**src/rtl/trap_ctrl_if.sv**
```systemverilog
// Boundary bundle between decode/execute, the CSR file and PC logic and the trap sequencer.
// master drives the decode/CSR-side inputs; slave is the sequencer view.
interface trap_ctrl_if;
    localparam int unsigned XLEN = 32;

    logic            instr_valid;
    logic [XLEN-1:0] pc_in;
    logic            ecall;
    logic            mret;
    logic            illegal;
    logic            irq_sw;
    logic            irq_timer;
    logic            irq_ext;
    logic            mstatus_mie;
    logic [XLEN-1:0] mie_in;
    logic [XLEN-1:0] mtvec_in;
    logic [XLEN-1:0] mepc_in;
    logic            flush_ack;

    logic            kill;
    logic            stall;
    logic            flush_req;
    logic            trap_take;
    logic            trap_ret;
    logic [XLEN-1:0] mepc_out;
    logic [XLEN-1:0] mcause_out;
    logic [XLEN-1:0] mip_out;
    logic            redirect_valid;
    logic [XLEN-1:0] redirect_pc;
    logic            drain_timeout;

    modport master (
        output instr_valid, pc_in, ecall, mret, illegal,
        output irq_sw, irq_timer, irq_ext, mstatus_mie, mie_in, mtvec_in, mepc_in, flush_ack,
        input  kill, stall, flush_req, trap_take, trap_ret, mepc_out, mcause_out, mip_out,
        input  redirect_valid, redirect_pc, drain_timeout
    );

    modport slave (
        input  instr_valid, pc_in, ecall, mret, illegal,
        input  irq_sw, irq_timer, irq_ext, mstatus_mie, mie_in, mtvec_in, mepc_in, flush_ack,
        output kill, stall, flush_req, trap_take, trap_ret, mepc_out, mcause_out, mip_out,
        output redirect_valid, redirect_pc, drain_timeout
    );
endinterface

```
**src/rtl/trap_ctrl.sv**
```systemverilog
// Machine-mode trap sequencer: detect, drain, then strobe trap entry or mret to the CSR file.
// Optional TRAP_VECTORED_EN: interrupts vector to base + 4*cause when mtvec mode is 01.
module trap_ctrl (
    input  logic       clk,
    input  logic       reset_x,
    trap_ctrl_if.slave bus
);
    localparam int unsigned XLEN      = 32;
    localparam int unsigned CNT_W     = 4;
    localparam int unsigned DRAIN_MAX = 15;

    localparam logic [XLEN-1:0] CAUSE_MSI     = 32'h8000_0003;
    localparam logic [XLEN-1:0] CAUSE_MTI     = 32'h8000_0007;
    localparam logic [XLEN-1:0] CAUSE_MEI     = 32'h8000_000B;
    localparam logic [XLEN-1:0] CAUSE_ILLEGAL = 32'd2;
    localparam logic [XLEN-1:0] CAUSE_ECALL   = 32'd11;

    typedef enum logic [1:0] {
        IDLE   = 2'd0,
        DRAIN  = 2'd1,
        ENTER  = 2'd2,
        RETURN = 2'd3
    } state_e;

    state_e          state_q;
    logic [CNT_W-1:0] cnt_q;
    logic            is_ret_q;
    logic            stall_q;
    logic            flush_req_q;
    logic            trap_take_q;
    logic            trap_ret_q;
    logic            redirect_valid_q;
    logic [XLEN-1:0] redirect_pc_q;
    logic [XLEN-1:0] mepc_q;
    logic [XLEN-1:0] mcause_q;
    logic [XLEN-1:0] mip_q;
    logic            drain_timeout_q;

    logic [XLEN-1:0] mip_d;
    logic [XLEN-1:0] cause_d;
    logic [XLEN-1:0] vec_base;
    logic [XLEN-1:0] vec_target;
    logic            int_p;
    logic            event_c;
    logic            is_ret_d;
    logic            timeout_c;

    // Event detection and cause priority at the instruction boundary.
    always_comb begin
        mip_d      = '0;
        mip_d[3]   = bus.irq_sw;
        mip_d[7]   = bus.irq_timer;
        mip_d[11]  = bus.irq_ext;
        int_p      = bus.mstatus_mie & (|(mip_q & bus.mie_in));
        event_c    = (state_q == IDLE) & bus.instr_valid &
                     (int_p | bus.illegal | bus.ecall | bus.mret);
        is_ret_d   = ~int_p & ~bus.illegal & ~bus.ecall;
        cause_d    = mcause_q;
        if (int_p) begin
            if (mip_q[11] & bus.mie_in[11])     cause_d = CAUSE_MEI;
            else if (mip_q[3] & bus.mie_in[3])  cause_d = CAUSE_MSI;
            else                                cause_d = CAUSE_MTI;
        end else if (bus.illegal) begin
            cause_d = CAUSE_ILLEGAL;
        end else if (bus.ecall) begin
            cause_d = CAUSE_ECALL;
        end
        timeout_c  = (cnt_q == CNT_W'(DRAIN_MAX - 1));
        vec_base   = {bus.mtvec_in[XLEN-1:2], 2'b00};
`ifdef TRAP_VECTORED_EN
        if ((bus.mtvec_in[1:0] == 2'b01) && mcause_q[XLEN-1])
            vec_target = vec_base + XLEN'({mcause_q[3:0], 2'b00});
        else
            vec_target = vec_base;
`else
        vec_target = vec_base;
`endif
    end

    always_ff @(posedge clk) begin
        if (!reset_x) begin
            state_q          <= IDLE;
            cnt_q            <= '0;
            is_ret_q         <= 1'b0;
            stall_q          <= 1'b0;
            flush_req_q      <= 1'b0;
            trap_take_q      <= 1'b0;
            trap_ret_q       <= 1'b0;
            redirect_valid_q <= 1'b0;
            redirect_pc_q    <= '0;
            mepc_q           <= '0;
            mcause_q         <= '0;
            mip_q            <= '0;
            drain_timeout_q  <= 1'b0;
        end else begin
            mip_q            <= mip_d;
            trap_take_q      <= 1'b0;
            trap_ret_q       <= 1'b0;
            redirect_valid_q <= 1'b0;
            case (state_q)
                IDLE: begin
                    if (event_c) begin
                        state_q     <= DRAIN;
                        cnt_q       <= '0;
                        is_ret_q    <= is_ret_d;
                        mepc_q      <= bus.pc_in;
                        mcause_q    <= cause_d;
                        stall_q     <= 1'b1;
                        flush_req_q <= 1'b1;
                    end
                end
                DRAIN: begin
                    cnt_q <= cnt_q + CNT_W'(1);
                    if (bus.flush_ack || timeout_c) begin
                        // ack wins over a coincident timeout, so the flag marks real stalls only
                        if (!bus.flush_ack) drain_timeout_q <= 1'b1;
                        flush_req_q      <= 1'b0;
                        redirect_valid_q <= 1'b1;
                        if (is_ret_q) begin
                            state_q       <= RETURN;
                            trap_ret_q    <= 1'b1;
                            redirect_pc_q <= bus.mepc_in;
                        end else begin
                            state_q       <= ENTER;
                            trap_take_q   <= 1'b1;
                            redirect_pc_q <= vec_target;
                        end
                    end
                end
                ENTER, RETURN: begin
                    state_q <= IDLE;
                    stall_q <= 1'b0;
                end
                default: state_q <= IDLE;
            endcase
        end
    end

    assign bus.kill           = event_c;
    assign bus.stall          = stall_q;
    assign bus.flush_req      = flush_req_q;
    assign bus.trap_take      = trap_take_q;
    assign bus.trap_ret       = trap_ret_q;
    assign bus.mepc_out       = mepc_q;
    assign bus.mcause_out     = mcause_q;
    assign bus.mip_out        = mip_q;
    assign bus.redirect_valid = redirect_valid_q;
    assign bus.redirect_pc    = redirect_pc_q;
    assign bus.drain_timeout  = drain_timeout_q;
endmodule
```
**src/flat_wrapper.sv**
```systemverilog
// flat-port wrapper written by rule: the top's interface ports become plain ports
module trap_ctrl_flat 
  (clk, reset_x, bus_instr_valid, bus_pc_in, bus_ecall, bus_mret, bus_illegal, bus_irq_sw, bus_irq_timer, bus_irq_ext, bus_mstatus_mie, bus_mie_in, bus_mtvec_in, bus_mepc_in, bus_flush_ack, bus_kill, bus_stall, bus_flush_req, bus_trap_take, bus_trap_ret, bus_mepc_out, bus_mcause_out, bus_mip_out, bus_redirect_valid, bus_redirect_pc, bus_drain_timeout);
  trap_ctrl_if bus_i ();
  input  logic clk;
  input  logic reset_x;
  input wire logic [$bits(bus_i.instr_valid)-1:0] bus_instr_valid;
  input wire logic [$bits(bus_i.pc_in)-1:0] bus_pc_in;
  input wire logic [$bits(bus_i.ecall)-1:0] bus_ecall;
  input wire logic [$bits(bus_i.mret)-1:0] bus_mret;
  input wire logic [$bits(bus_i.illegal)-1:0] bus_illegal;
  input wire logic [$bits(bus_i.irq_sw)-1:0] bus_irq_sw;
  input wire logic [$bits(bus_i.irq_timer)-1:0] bus_irq_timer;
  input wire logic [$bits(bus_i.irq_ext)-1:0] bus_irq_ext;
  input wire logic [$bits(bus_i.mstatus_mie)-1:0] bus_mstatus_mie;
  input wire logic [$bits(bus_i.mie_in)-1:0] bus_mie_in;
  input wire logic [$bits(bus_i.mtvec_in)-1:0] bus_mtvec_in;
  input wire logic [$bits(bus_i.mepc_in)-1:0] bus_mepc_in;
  input wire logic [$bits(bus_i.flush_ack)-1:0] bus_flush_ack;
  output wire logic [$bits(bus_i.kill)-1:0] bus_kill;
  output wire logic [$bits(bus_i.stall)-1:0] bus_stall;
  output wire logic [$bits(bus_i.flush_req)-1:0] bus_flush_req;
  output wire logic [$bits(bus_i.trap_take)-1:0] bus_trap_take;
  output wire logic [$bits(bus_i.trap_ret)-1:0] bus_trap_ret;
  output wire logic [$bits(bus_i.mepc_out)-1:0] bus_mepc_out;
  output wire logic [$bits(bus_i.mcause_out)-1:0] bus_mcause_out;
  output wire logic [$bits(bus_i.mip_out)-1:0] bus_mip_out;
  output wire logic [$bits(bus_i.redirect_valid)-1:0] bus_redirect_valid;
  output wire logic [$bits(bus_i.redirect_pc)-1:0] bus_redirect_pc;
  output wire logic [$bits(bus_i.drain_timeout)-1:0] bus_drain_timeout;
  assign bus_i.instr_valid = bus_instr_valid;
  assign bus_i.pc_in = bus_pc_in;
  assign bus_i.ecall = bus_ecall;
  assign bus_i.mret = bus_mret;
  assign bus_i.illegal = bus_illegal;
  assign bus_i.irq_sw = bus_irq_sw;
  assign bus_i.irq_timer = bus_irq_timer;
  assign bus_i.irq_ext = bus_irq_ext;
  assign bus_i.mstatus_mie = bus_mstatus_mie;
  assign bus_i.mie_in = bus_mie_in;
  assign bus_i.mtvec_in = bus_mtvec_in;
  assign bus_i.mepc_in = bus_mepc_in;
  assign bus_i.flush_ack = bus_flush_ack;
  assign bus_kill = bus_i.kill;
  assign bus_stall = bus_i.stall;
  assign bus_flush_req = bus_i.flush_req;
  assign bus_trap_take = bus_i.trap_take;
  assign bus_trap_ret = bus_i.trap_ret;
  assign bus_mepc_out = bus_i.mepc_out;
  assign bus_mcause_out = bus_i.mcause_out;
  assign bus_mip_out = bus_i.mip_out;
  assign bus_redirect_valid = bus_i.redirect_valid;
  assign bus_redirect_pc = bus_i.redirect_pc;
  assign bus_drain_timeout = bus_i.drain_timeout;
  trap_ctrl u_core (.clk(clk), .reset_x(reset_x), .bus(bus_i));
endmodule
```
**config.mk**
```make
export PLATFORM = ihp-sg13g2
export DESIGN_NAME = trap_ctrl_flat
export DESIGN_NICKNAME = d
export VERILOG_FILES = /design/src/rtl/trap_ctrl_if.sv /design/src/rtl/trap_ctrl.sv /design/src/flat_wrapper.sv
export SDC_FILE = /design/constraint.sdc
export NUM_CORES = 1
export LEC_CHECK = 0
export BUFFER_PORTS_ARGS = -buffer_cell sg13g2_buf_2
export CAP_MARGIN = 25
export CORE_UTILIZATION = 40
export DETAILED_ROUTE_END_ITERATION = 8
export PLACE_DENSITY = 0.71
export SLEW_MARGIN = 30
export SYNTH_ARGS = -nofsm -noshare
export SYNTH_HDL_FRONTEND = slang
export SYNTH_SLANG_ARGS = --single-unit
export TNS_END_PERCENT = 10
```
**constraint.sdc**
```tcl
create_clock -name clk -period 1.4 [get_ports clk]
set_input_delay 0.14 -clock clk [delete_from_list [all_inputs] [get_ports clk]]
set_output_delay 0.14 -clock clk [all_outputs]
set_load 0.02 [all_outputs]
```
==> results.md, run 1 <==
* Post-synth top area share at between 40 and 50%
* Max clock buf depth at 2
* Seq cells post-synth at 85
* Placed instance count at between 700 and 800
* Top post-synthesis cells by count: dfrbpq_1, buf_1, and2_1
* Mux share of post-synthesis cell area at 13.39%
* CTS H-Tree Depth at 4
* Compound-Gate Fraction of Synth Area at 7.323%
* Total clock sinks at between 80 and 90
* # port buffers at about 190
* First-pass GRT wire length at around 29000 um
* Root buf cell: buf_8
* Max Freq at 0.7596 GHz
* WL Metal3 at approximately 8900 um
* Clock transition at path regs at 0.03 ns
* Routed via count at between 3k and 4k
* Area leader, netlist: dfrbpq_1
* Main combinational cell family by area after synthesis: simple AND/OR/NAND/NOR gates
* Startpoint types: flop
* Initial antenna violation count at 0
* Count of different cell masters after synthesis at 30
* Final min period at ~1.3 ns
* Metal2 Wirelength at 10660 um
* Crit path kind: flop to output port
* DR WL Metal4 at 217 um
* CTS tree: done
* Layout cell share with drive strength beyond 1 at about 27%
* Ports at approximately 270
* Count of final setup violators at 0
* Crit share post-route at a little over nine tenths
* Final nets at 929
* Simple-gate portion of the synthesized area at between 10% and 20%
* Post-Route WL at about 20000 um
* Worst-Skew Late Latency at 0.29 ns
* Required time of the critical path at roughly 1.3 ns
* Row Count at 37
* Gr usage total at between 7 and 8%
* Die ar. at about 0.032 mm2
* Syn_area_per_cell at between 15 and 20 um2
* Highest routed layer: Metal4
* Final number of max-transition violations at 0
* RD Place Congestion at between 0.5 and 0.6
* Synth Warn # at 1
* Top-count cell post-synth: dfrbpq_1
* N_diodes at 0
* Gate Count Post-Synth at about 480
* CORE AREA at around 0.02 mm2
* CP arrival at 1.18 ns
* Post-Route Skew at between 0.002 and 0.0025 ns
* Num CTS Buffers at 17
* Post-DRT Antenna Nets at 0
* Final Hold Viols at 0
* Vias per Instance at around 4.9
* Crit end category: output port
* Fill cell count at ~1.1k
* Vias in the first global route at 4191
* Synth-to-Final Area Change at 37.63%
* Detailed-placement wirelength estimate at around 17000 um
* Post-synthesis xor/xnor area fraction at 0%
* Slew headroom at around 87%
* Largest net degree at the start of global routing at 17
* Die height at 179.9 um
* First-iteration detailed-routing DRC count at 167
* Die width at around 180 um
* Top cells by area, synth: dfrbpq_1, mux2_1, and2_1
* CP Max Fanout at 6
* Worst vdd ir at 4972 uV
* Hold slack final at about 0.052 ns
* Primary FF master, synth: dfrbpq_1
* Pwr/cell area at roughly 600 mW/mm2
* Pins over their fanout limit at 1
* Worst Max-Slew Pin Slew at roughly 0.33 ns
* Unrepaired setup endpoints after global routing: no
* Starting Density at 41.56%
* GRT Residual Overflow at 0
* Hold Path Class: input pin to flop
* Status: finished with violations
* Netlist Area Pre-Place at approximately 0.0084 mm2
* Non-Filler Instances at 799
* DRT Pass-1 Iters at 4
* Max-cap violations at 0
* Wire per inst at 24.79 um
* P_leak at slightly above 600 nW
* Failing checks: fanout limit
* DRC errors left at 0
* Register area share after synthesis at between 40% and 50%
* Setup TNS at 0 ns
* Tap Count at 0
-- power by group --
part,internal [mW],switching [mW]
Combinational,0.377,0.459
Clock,1.73,0.784
Sequential,3.47,0.0536
Total,5.58,1.30
-- stage by stage --
stage	util, %	power, mW	cell area, um2	worst slack [ns]
3_5_place_dp	52.67	4.363	10640	0.1177
5_1_grt	57.21	7.124	11560	0.01734
6_report	57.21	6.879	11560	0.08360
3_3_place_gp	52.67	4.341	10640	0.1494
2_1_floorplan	-	4.118	9408	0.2992
4_1_cts	57.02	6.925	11520	0.03114
-- registers in the layout, summed over array words and instances (netlist names) --
signal,flops
u_core.bus.mepc_out,32
u_core.bus.redirect_pc,32
u_core.bus.mcause_out,5
u_core.cnt_q,4
u_core.bus.mip_out,3
u_core.state_q,2
u_core.bus.drain_timeout,1
u_core.bus.flush_req,1
u_core.bus.redirect_valid,1
u_core.bus.stall,1
u_core.bus.trap_ret,1
u_core.bus.trap_take,1
u_core.is_ret_q,1
-- critical path: stages (launching register included) --
cell and delay, ns:
dfrbpq_1 0.19, a22oi_1 0.08, a21o_2 0.16, a21o_2 0.21
inv_16 0.04, buf_4 0.11, buf_8 0.08
-- kinds of logic (layout without fill, tap and decap cells) --
kind of cell,Yosys count,in the layout
AND/OR/NAND/NOR,165,165
buffers and inverters,107,284
flip-flops,85,85
AO/OA/AOI/OAI,62,62
multiplexers,62,62
other,2,141
-- final cells by class --
class	count	area, um2	share of cell area (%)
clock buffer	17	749.3	6.483
clock inverter	11	59.88	0.5180
inverter	10	83.46	0.7220
multi-input combinational	289	3255	28.16
sequential	85	4164	36.02
tie	141	1023	8.853
timing repair buffer	246	2224	19.24
-- layer usage --
metal	vias to the layer above	track usage, %
Metal5	-	0
Metal4	0	0
Metal3	52	12.95
Metal2	1724	19.40
Metal1	2132	-
-- cells in the final DEF, fill, tap and decap left out, types with 20 or more instances in the layout --
master      n
dfrbpq_1   85
tielo      56
buf_1      46
buf_2     192
a21oi_1    42
inv_1      20
nor3_1     63
and2_1     74
tiehi      85
mux2_1     62
-- what timing repair did --
item	4_1_cts	5_1_grt
pin swaps	2	2
hold buffers	2	1
endpoints found under the hold margin	2	1
endpoints found under the setup margin	1	1
gates resized for setup	3	2
gates cloned	0	0
setup buffers	2	2
-- final timing paths --
check                              endpoint  slack, ns  cells after the start                      start
setup / recovery                   bus_kill       0.08                      6     u_core.bus.mip_out[11]
hold / removal    u_core.bus.redirect_pc[0]       0.05                      3             bus_mepc_in[0]
setup reg to reg  u_core.bus.redirect_pc[7]       0.18                      6            u_core.cnt_q[0]
hold reg to reg   u_core.bus.redirect_pc[6]       0.29                      2  u_core.bus.redirect_pc[6]
Note: power is estimated with default switching activity, not from simulation.
==> run 2: changes to the inputs <==
Settings changed: BUFFER_PORTS_ARGS -buffer_cell sg13g2_buf_2 to unset, DONT_BUFFER_PORTS set to 1, PLACE_DENSITY 0.71 to 0.6.
==> results.md, run 2 (synthesis results as in run 1) <==
* Status: finished with violations
* Failing checks: fanout limit
* Critical Path Start: u_core.bus.mip_out[3]
* Row Count at 37
* CP arrival at ~1.2 ns
* DRC errors left at 0
* Detailed-placement wirelength estimate at between 10000 and 15000 um
* CORE AREA at 0.02021 mm2
* Vias per Instance at 5.245
* Worst-Skew Late Latency at around 0.30 ns
* Pins over their fanout limit at 1
* Max-cap violations at 0
* Final number of max-transition violations at 0
* Required time of the critical path at between 1 and 1.5 ns
* Max Freq at around 0.78 GHz
* Post-Route WL at around 18000 um
* RR Startpoint: u_core.cnt_q[0]
* Post-DRT Antenna Nets at 0
* Starting Density at 41.56%
* Clock transition at path regs at roughly 0.03 ns
* First-iteration detailed-routing DRC count at ~120
* Layout cell share with drive strength beyond 1 at 6.209%
* CP Max Fanout at 8
* Wire per inst at 29.33 um
* CTS H-Tree Depth at 4
* End of the worst hold path: u_core.bus.mepc_out[18]
* Root buf cell: buf_8
* Fill cell count at 1172
* N_diodes at 0
* Commonest non-fill, non-tap cell in the layout: tiehi
* Final Hold Viols at 0
* Die height at ~180 um
* Post-DP Area at 0.008979 mm2
* Die width at between 150 and 200 um
* Tap Count at 0
* Num CTS Buffers at 17
* Util after Layout at between 40 and 50%
* CTS tree: done
* Most frequent cells in the layout: tiehi, dfrbpq_1, and2_1, nor3_1, mux2_1
* FF-to-FF End: u_core.bus.redirect_pc[2]
* Final Instance Area at roughly 0.01 mm2
* Setup TNS at 0 ns
* Gr usage total at 7.083%
* Unrepaired setup endpoints after global routing: no
* Slew headroom at between 80% and 90%
* Vias in the first global route at around 3.4k
* Final min period at between 1 and 1.5 ns
* Metal2 Wirelength at 9496 um
* Die ar. at roughly 0.032 mm2
* Ports at ~270
* Crit share post-route at about nine tenths
* Hold Path Class: input pin to flop
* Setup slack, reg-to-reg at roughly 0.23 ns
* DRT Pass-1 Iters at 4
* DR WL Metal4 at around 120 um
* Hold slack final at 0.03899 ns
* RD Place Congestion at 0.5575
* Crit end category: output port
* Worst Reg-to-Reg Cells at 6
* Hold Crit Depth at 2
* Worst Max-Slew Pin Slew at about 0.33 ns
* Crit path kind: flop to output port
* Largest net degree at the start of global routing at between 70 and 80
* Startpoint types: flop
* P_leak at 689.9 nW
* Max clock buf depth at 2
* Post-Route Skew at roughly 0.012 ns
* Total clock sinks at 85
* # port buffers at 0
* Initial antenna violation count at 0
* Synth-to-Final Area Change at 19.49%
* HP Start: bus_pc_in[18]
* Final nets at ~740
* Count of final setup violators at 0
* First-pass GRT wire length at 25110 um
* GRT Residual Overflow at 0
* WL Metal3 at ~8300 um
* Worst vdd ir at ~9700 uV
* Routed via count at about 3.2k
* Pwr/cell area at 667.5 mW/mm2
## run 2: critical path, cell delays in order (launching register included)
cell and delay, ns:
dfrbpq_1 0.19, a22oi_1 0.09, a21o_2 0.16, a21o_2 0.20
inv_16 0.05, buf_8 0.08, buf_8 0.07
## run 2: worst max-delay path by stage
stage	cells after the start	to	slack, ns
final	6	bus_kill	0.11
after global routing	6	bus_kill	0.05
after CTS	6	bus_kill	0.03
after detailed placement	6	u_core.bus.mepc_out[7]	0.20
after global placement	6	u_core.bus.mepc_out[3]	0.20
after floorplan	7	u_core.bus.mepc_out[30]	0.30
## run 2: stage by stage
stage | total power [mW] | std cells | setup slack, ns
CTS | 6.744 | 610 | 0.02513
global placement | 4.160 | 570 | 0.2036
detailed placement | 4.169 | 570 | 0.1957
finish | 6.698 | 612 | 0.1135
global route | 6.924 | 612 | 0.04894
floorplan | 4.118 | 622 | 0.2992
## run 2: routing by layer
| metal | global-route usage (%) | part of all wire (%) |
|---|---|---|
| Metal2 | 17.41 | 53 |
| Metal3 | 11.52 | 46 |
| Metal4 | 0 | 0.67 |
| Metal5 | 0 | 0 |
## run 2: cell type report
| class | count | area, um2 | share of cell area, % |
|---|---|---|---|
| multi-input combinational | 289 | 3251 | 32.40 |
| sequential | 85 | 4166 | 41.51 |
| timing repair buffer | 59 | 702.2 | 6.997 |
| inverter | 10 | 83.46 | 0.8317 |
| tie | 141 | 1023 | 10.20 |
| clock inverter | 11 | 59.88 | 0.5966 |
| clock buffer | 17 | 749.3 | 7.467 |
## run 2: repair_timing
| item | 4_1_cts | 5_1_grt |
|---|---|---|
| gates resized for setup | 2 | 4 |
| pin swaps | 2 | 1 |
| hold buffers | 10 | 2 |
| endpoints found under the hold margin | 11 | 2 |
| endpoints found under the setup margin | 1 | 1 |
| setup buffers | 2 | 0 |
## run 2: where the power goes
| group | internal [mW] | switching [mW] | total (mW) |
|---|---|---|---|
| sequential | 3.48 | 0.149 | 3.62 |
| clock | 1.73 | 0.784 | 2.52 |
| combinational | 0.259 | 0.299 | 0.558 |
| total | 5.47 | 1.23 | 6.70 |
==> run 3: changes to the inputs <==
Settings changed: HOLD_SLACK_MARGIN set to 0.12.
==> results.md, run 3 (synthesis results as in run 1) <==
* N_diodes at 0
* Initial antenna violation count at 0
* CP arrival at 1.52 ns
* RD Place Congestion at roughly 0.56
* DRC errors left at 0
* Pwr/cell area at between 500 and 600 mW/mm2
* CP Max Fanout at 8
* Gr usage total at 8.010%
* CTS tree: done
* Pins over their fanout limit at 2
* Startpoint types: flop
* Max Freq at roughly 0.74 GHz
* Tap Count at 0
* Die ar. at roughly 0.032 mm2
* Unrepaired setup endpoints after global routing: yes
* Count of final setup violators at 0
* Max-cap violations at 0
* Status: finished with violations
* CTS H-Tree Depth at 4
* Ports at about 270
* Post-DRT Antenna Nets at 0
* Final nets at between 800 and 900
* First-pass GRT wire length at approximately 29000 um
* Final min period at 1.350 ns
* Row Count at 37
* Num CTS Buffers at 17
* Non-Filler Instances at between 700 and 800
* CORE AREA at ~0.020 mm2
* Post-Route WL at approximately 21000 um
* Hold Path Class: input pin to flop
* Max clock buf depth at 2
* Final Instance Area at 0.01215 mm2
* Vias in the first global route at 3868
* Crit end category: flop
* Fill cell count at approximately 1k
* First-iteration detailed-routing DRC count at ~150
* Post-DP Area at 0.008979 mm2
* Worst vdd ir at 8207 uV
* Worst-Skew Late Latency at approximately 0.30 ns
* Die height at ~180 um
* Final Hold Viols at 0
* # port buffers at 0
* Total clock sinks at between 80 and 90
* Worst Max-Slew Pin Slew at about 0.57 ns
* Wire per inst at 28.36 um
* Crit share post-route at a little over nine tenths
* Commonest non-fill, non-tap cell in the layout: dlygate4sd3_1
* Final worst-path setup slack at 0.04966 ns
* Detailed-placement wirelength estimate at between 10000 and 15000 um
* Slew headroom at slightly below 80%
* Crit path kind: flop to flop
* Layout cell share with drive strength beyond 1 at under 10%
* GRT Residual Overflow at 0
* Routed via count at roughly 3.8k
* Post-Route Skew at around 0.013 ns
* Required time of the critical path at roughly 1.6 ns
* Starting Density at between 40% and 50%
* Vias per Instance at slightly above 5
* Pwr Total at between 6 and 7 mW
* DRT Pass-1 Iters at 4
* Pre-CTS setup slack at a little under 0.2 ns
* Die width at roughly 180 um
* Synth-to-Final Area Change at 44.70%
* Clock transition at path regs at 0.03 ns
* Most frequent cells in the layout: dlygate4sd3_1, tiehi, dfrbpq_1, and2_1
* Setup slack, reg-to-reg at 0.05 ns
* Placed instance count at between 500 and 600
* Largest net degree at the start of global routing at 76
* Root buf cell: buf_8
* P_leak at between 600 and 700 nW
* Hold slack final at between 0.1 and 0.15 ns
* Final number of max-transition violations at 0
* Setup TNS at 0 ns
* Util after Layout at about three fifths
* Failing checks: fanout limit
==> run 3: power by group <==
part           total (mW)  switching, mW  internal [mW]
Sequential           3.63          0.151           3.48
Combinational       0.821          0.347          0.474
Clock                2.52          0.792           1.73
==> run 3: what timing repair did <==
item                       CTS  global route
setup endpoints to repair    1            13
setup buffers                2             2
hold endpoints to repair    75            37
resized for setup            2             7
pin swaps                    2             2
hold buffers               121            19
==> run 3: area by class of cell <==
class | count | area (um2) | share of cell area [%]
Sequential cell | 85 | 4168 | 34.29
Multi-Input combinational cell | 289 | 3262 | 26.84
Timing Repair Buffer | 189 | 2807 | 23.10
Tie cell | 141 | 1023 | 8.420
Clock buffer | 17 | 749.3 | 6.166
Inverter | 10 | 83.46 | 0.6868
Clock inverter | 11 | 59.88 | 0.4927
==> run 3: worst max-delay path, stage by stage, from the launching register on <==
cell and delay, ns:
dfrbpq_1 0.19, a22oi_1 0.10, a21o_2 0.16, a21o_2 0.20
inv_16 0.05, mux2_1 0.15, dlygate4sd3_1 0.38
==> run 3: worst paths after layout <==
check                         from                   endpoint  depth (start not counted)
max          u_core.bus.mip_out[3]    u_core.bus.mepc_out[13]                          6
min                bus_mtvec_in[5]  u_core.bus.redirect_pc[5]                          3
max reg2reg  u_core.bus.mip_out[3]    u_core.bus.mepc_out[13]                          6
min reg2reg        u_core.cnt_q[3]            u_core.cnt_q[3]                          2
==> run 3: routing by layer <==
| layer | global-route usage, % | share of wire [%] | wire [um] |
|---|---|---|---|
| Metal2 | 21.05 | 56 | 11720 |
| Metal3 | 11.95 | 43 | 9019 |
| Metal4 | 0 | 1.4 | 300 |
| Metal5 | 0 | 0.0048 | 1 |
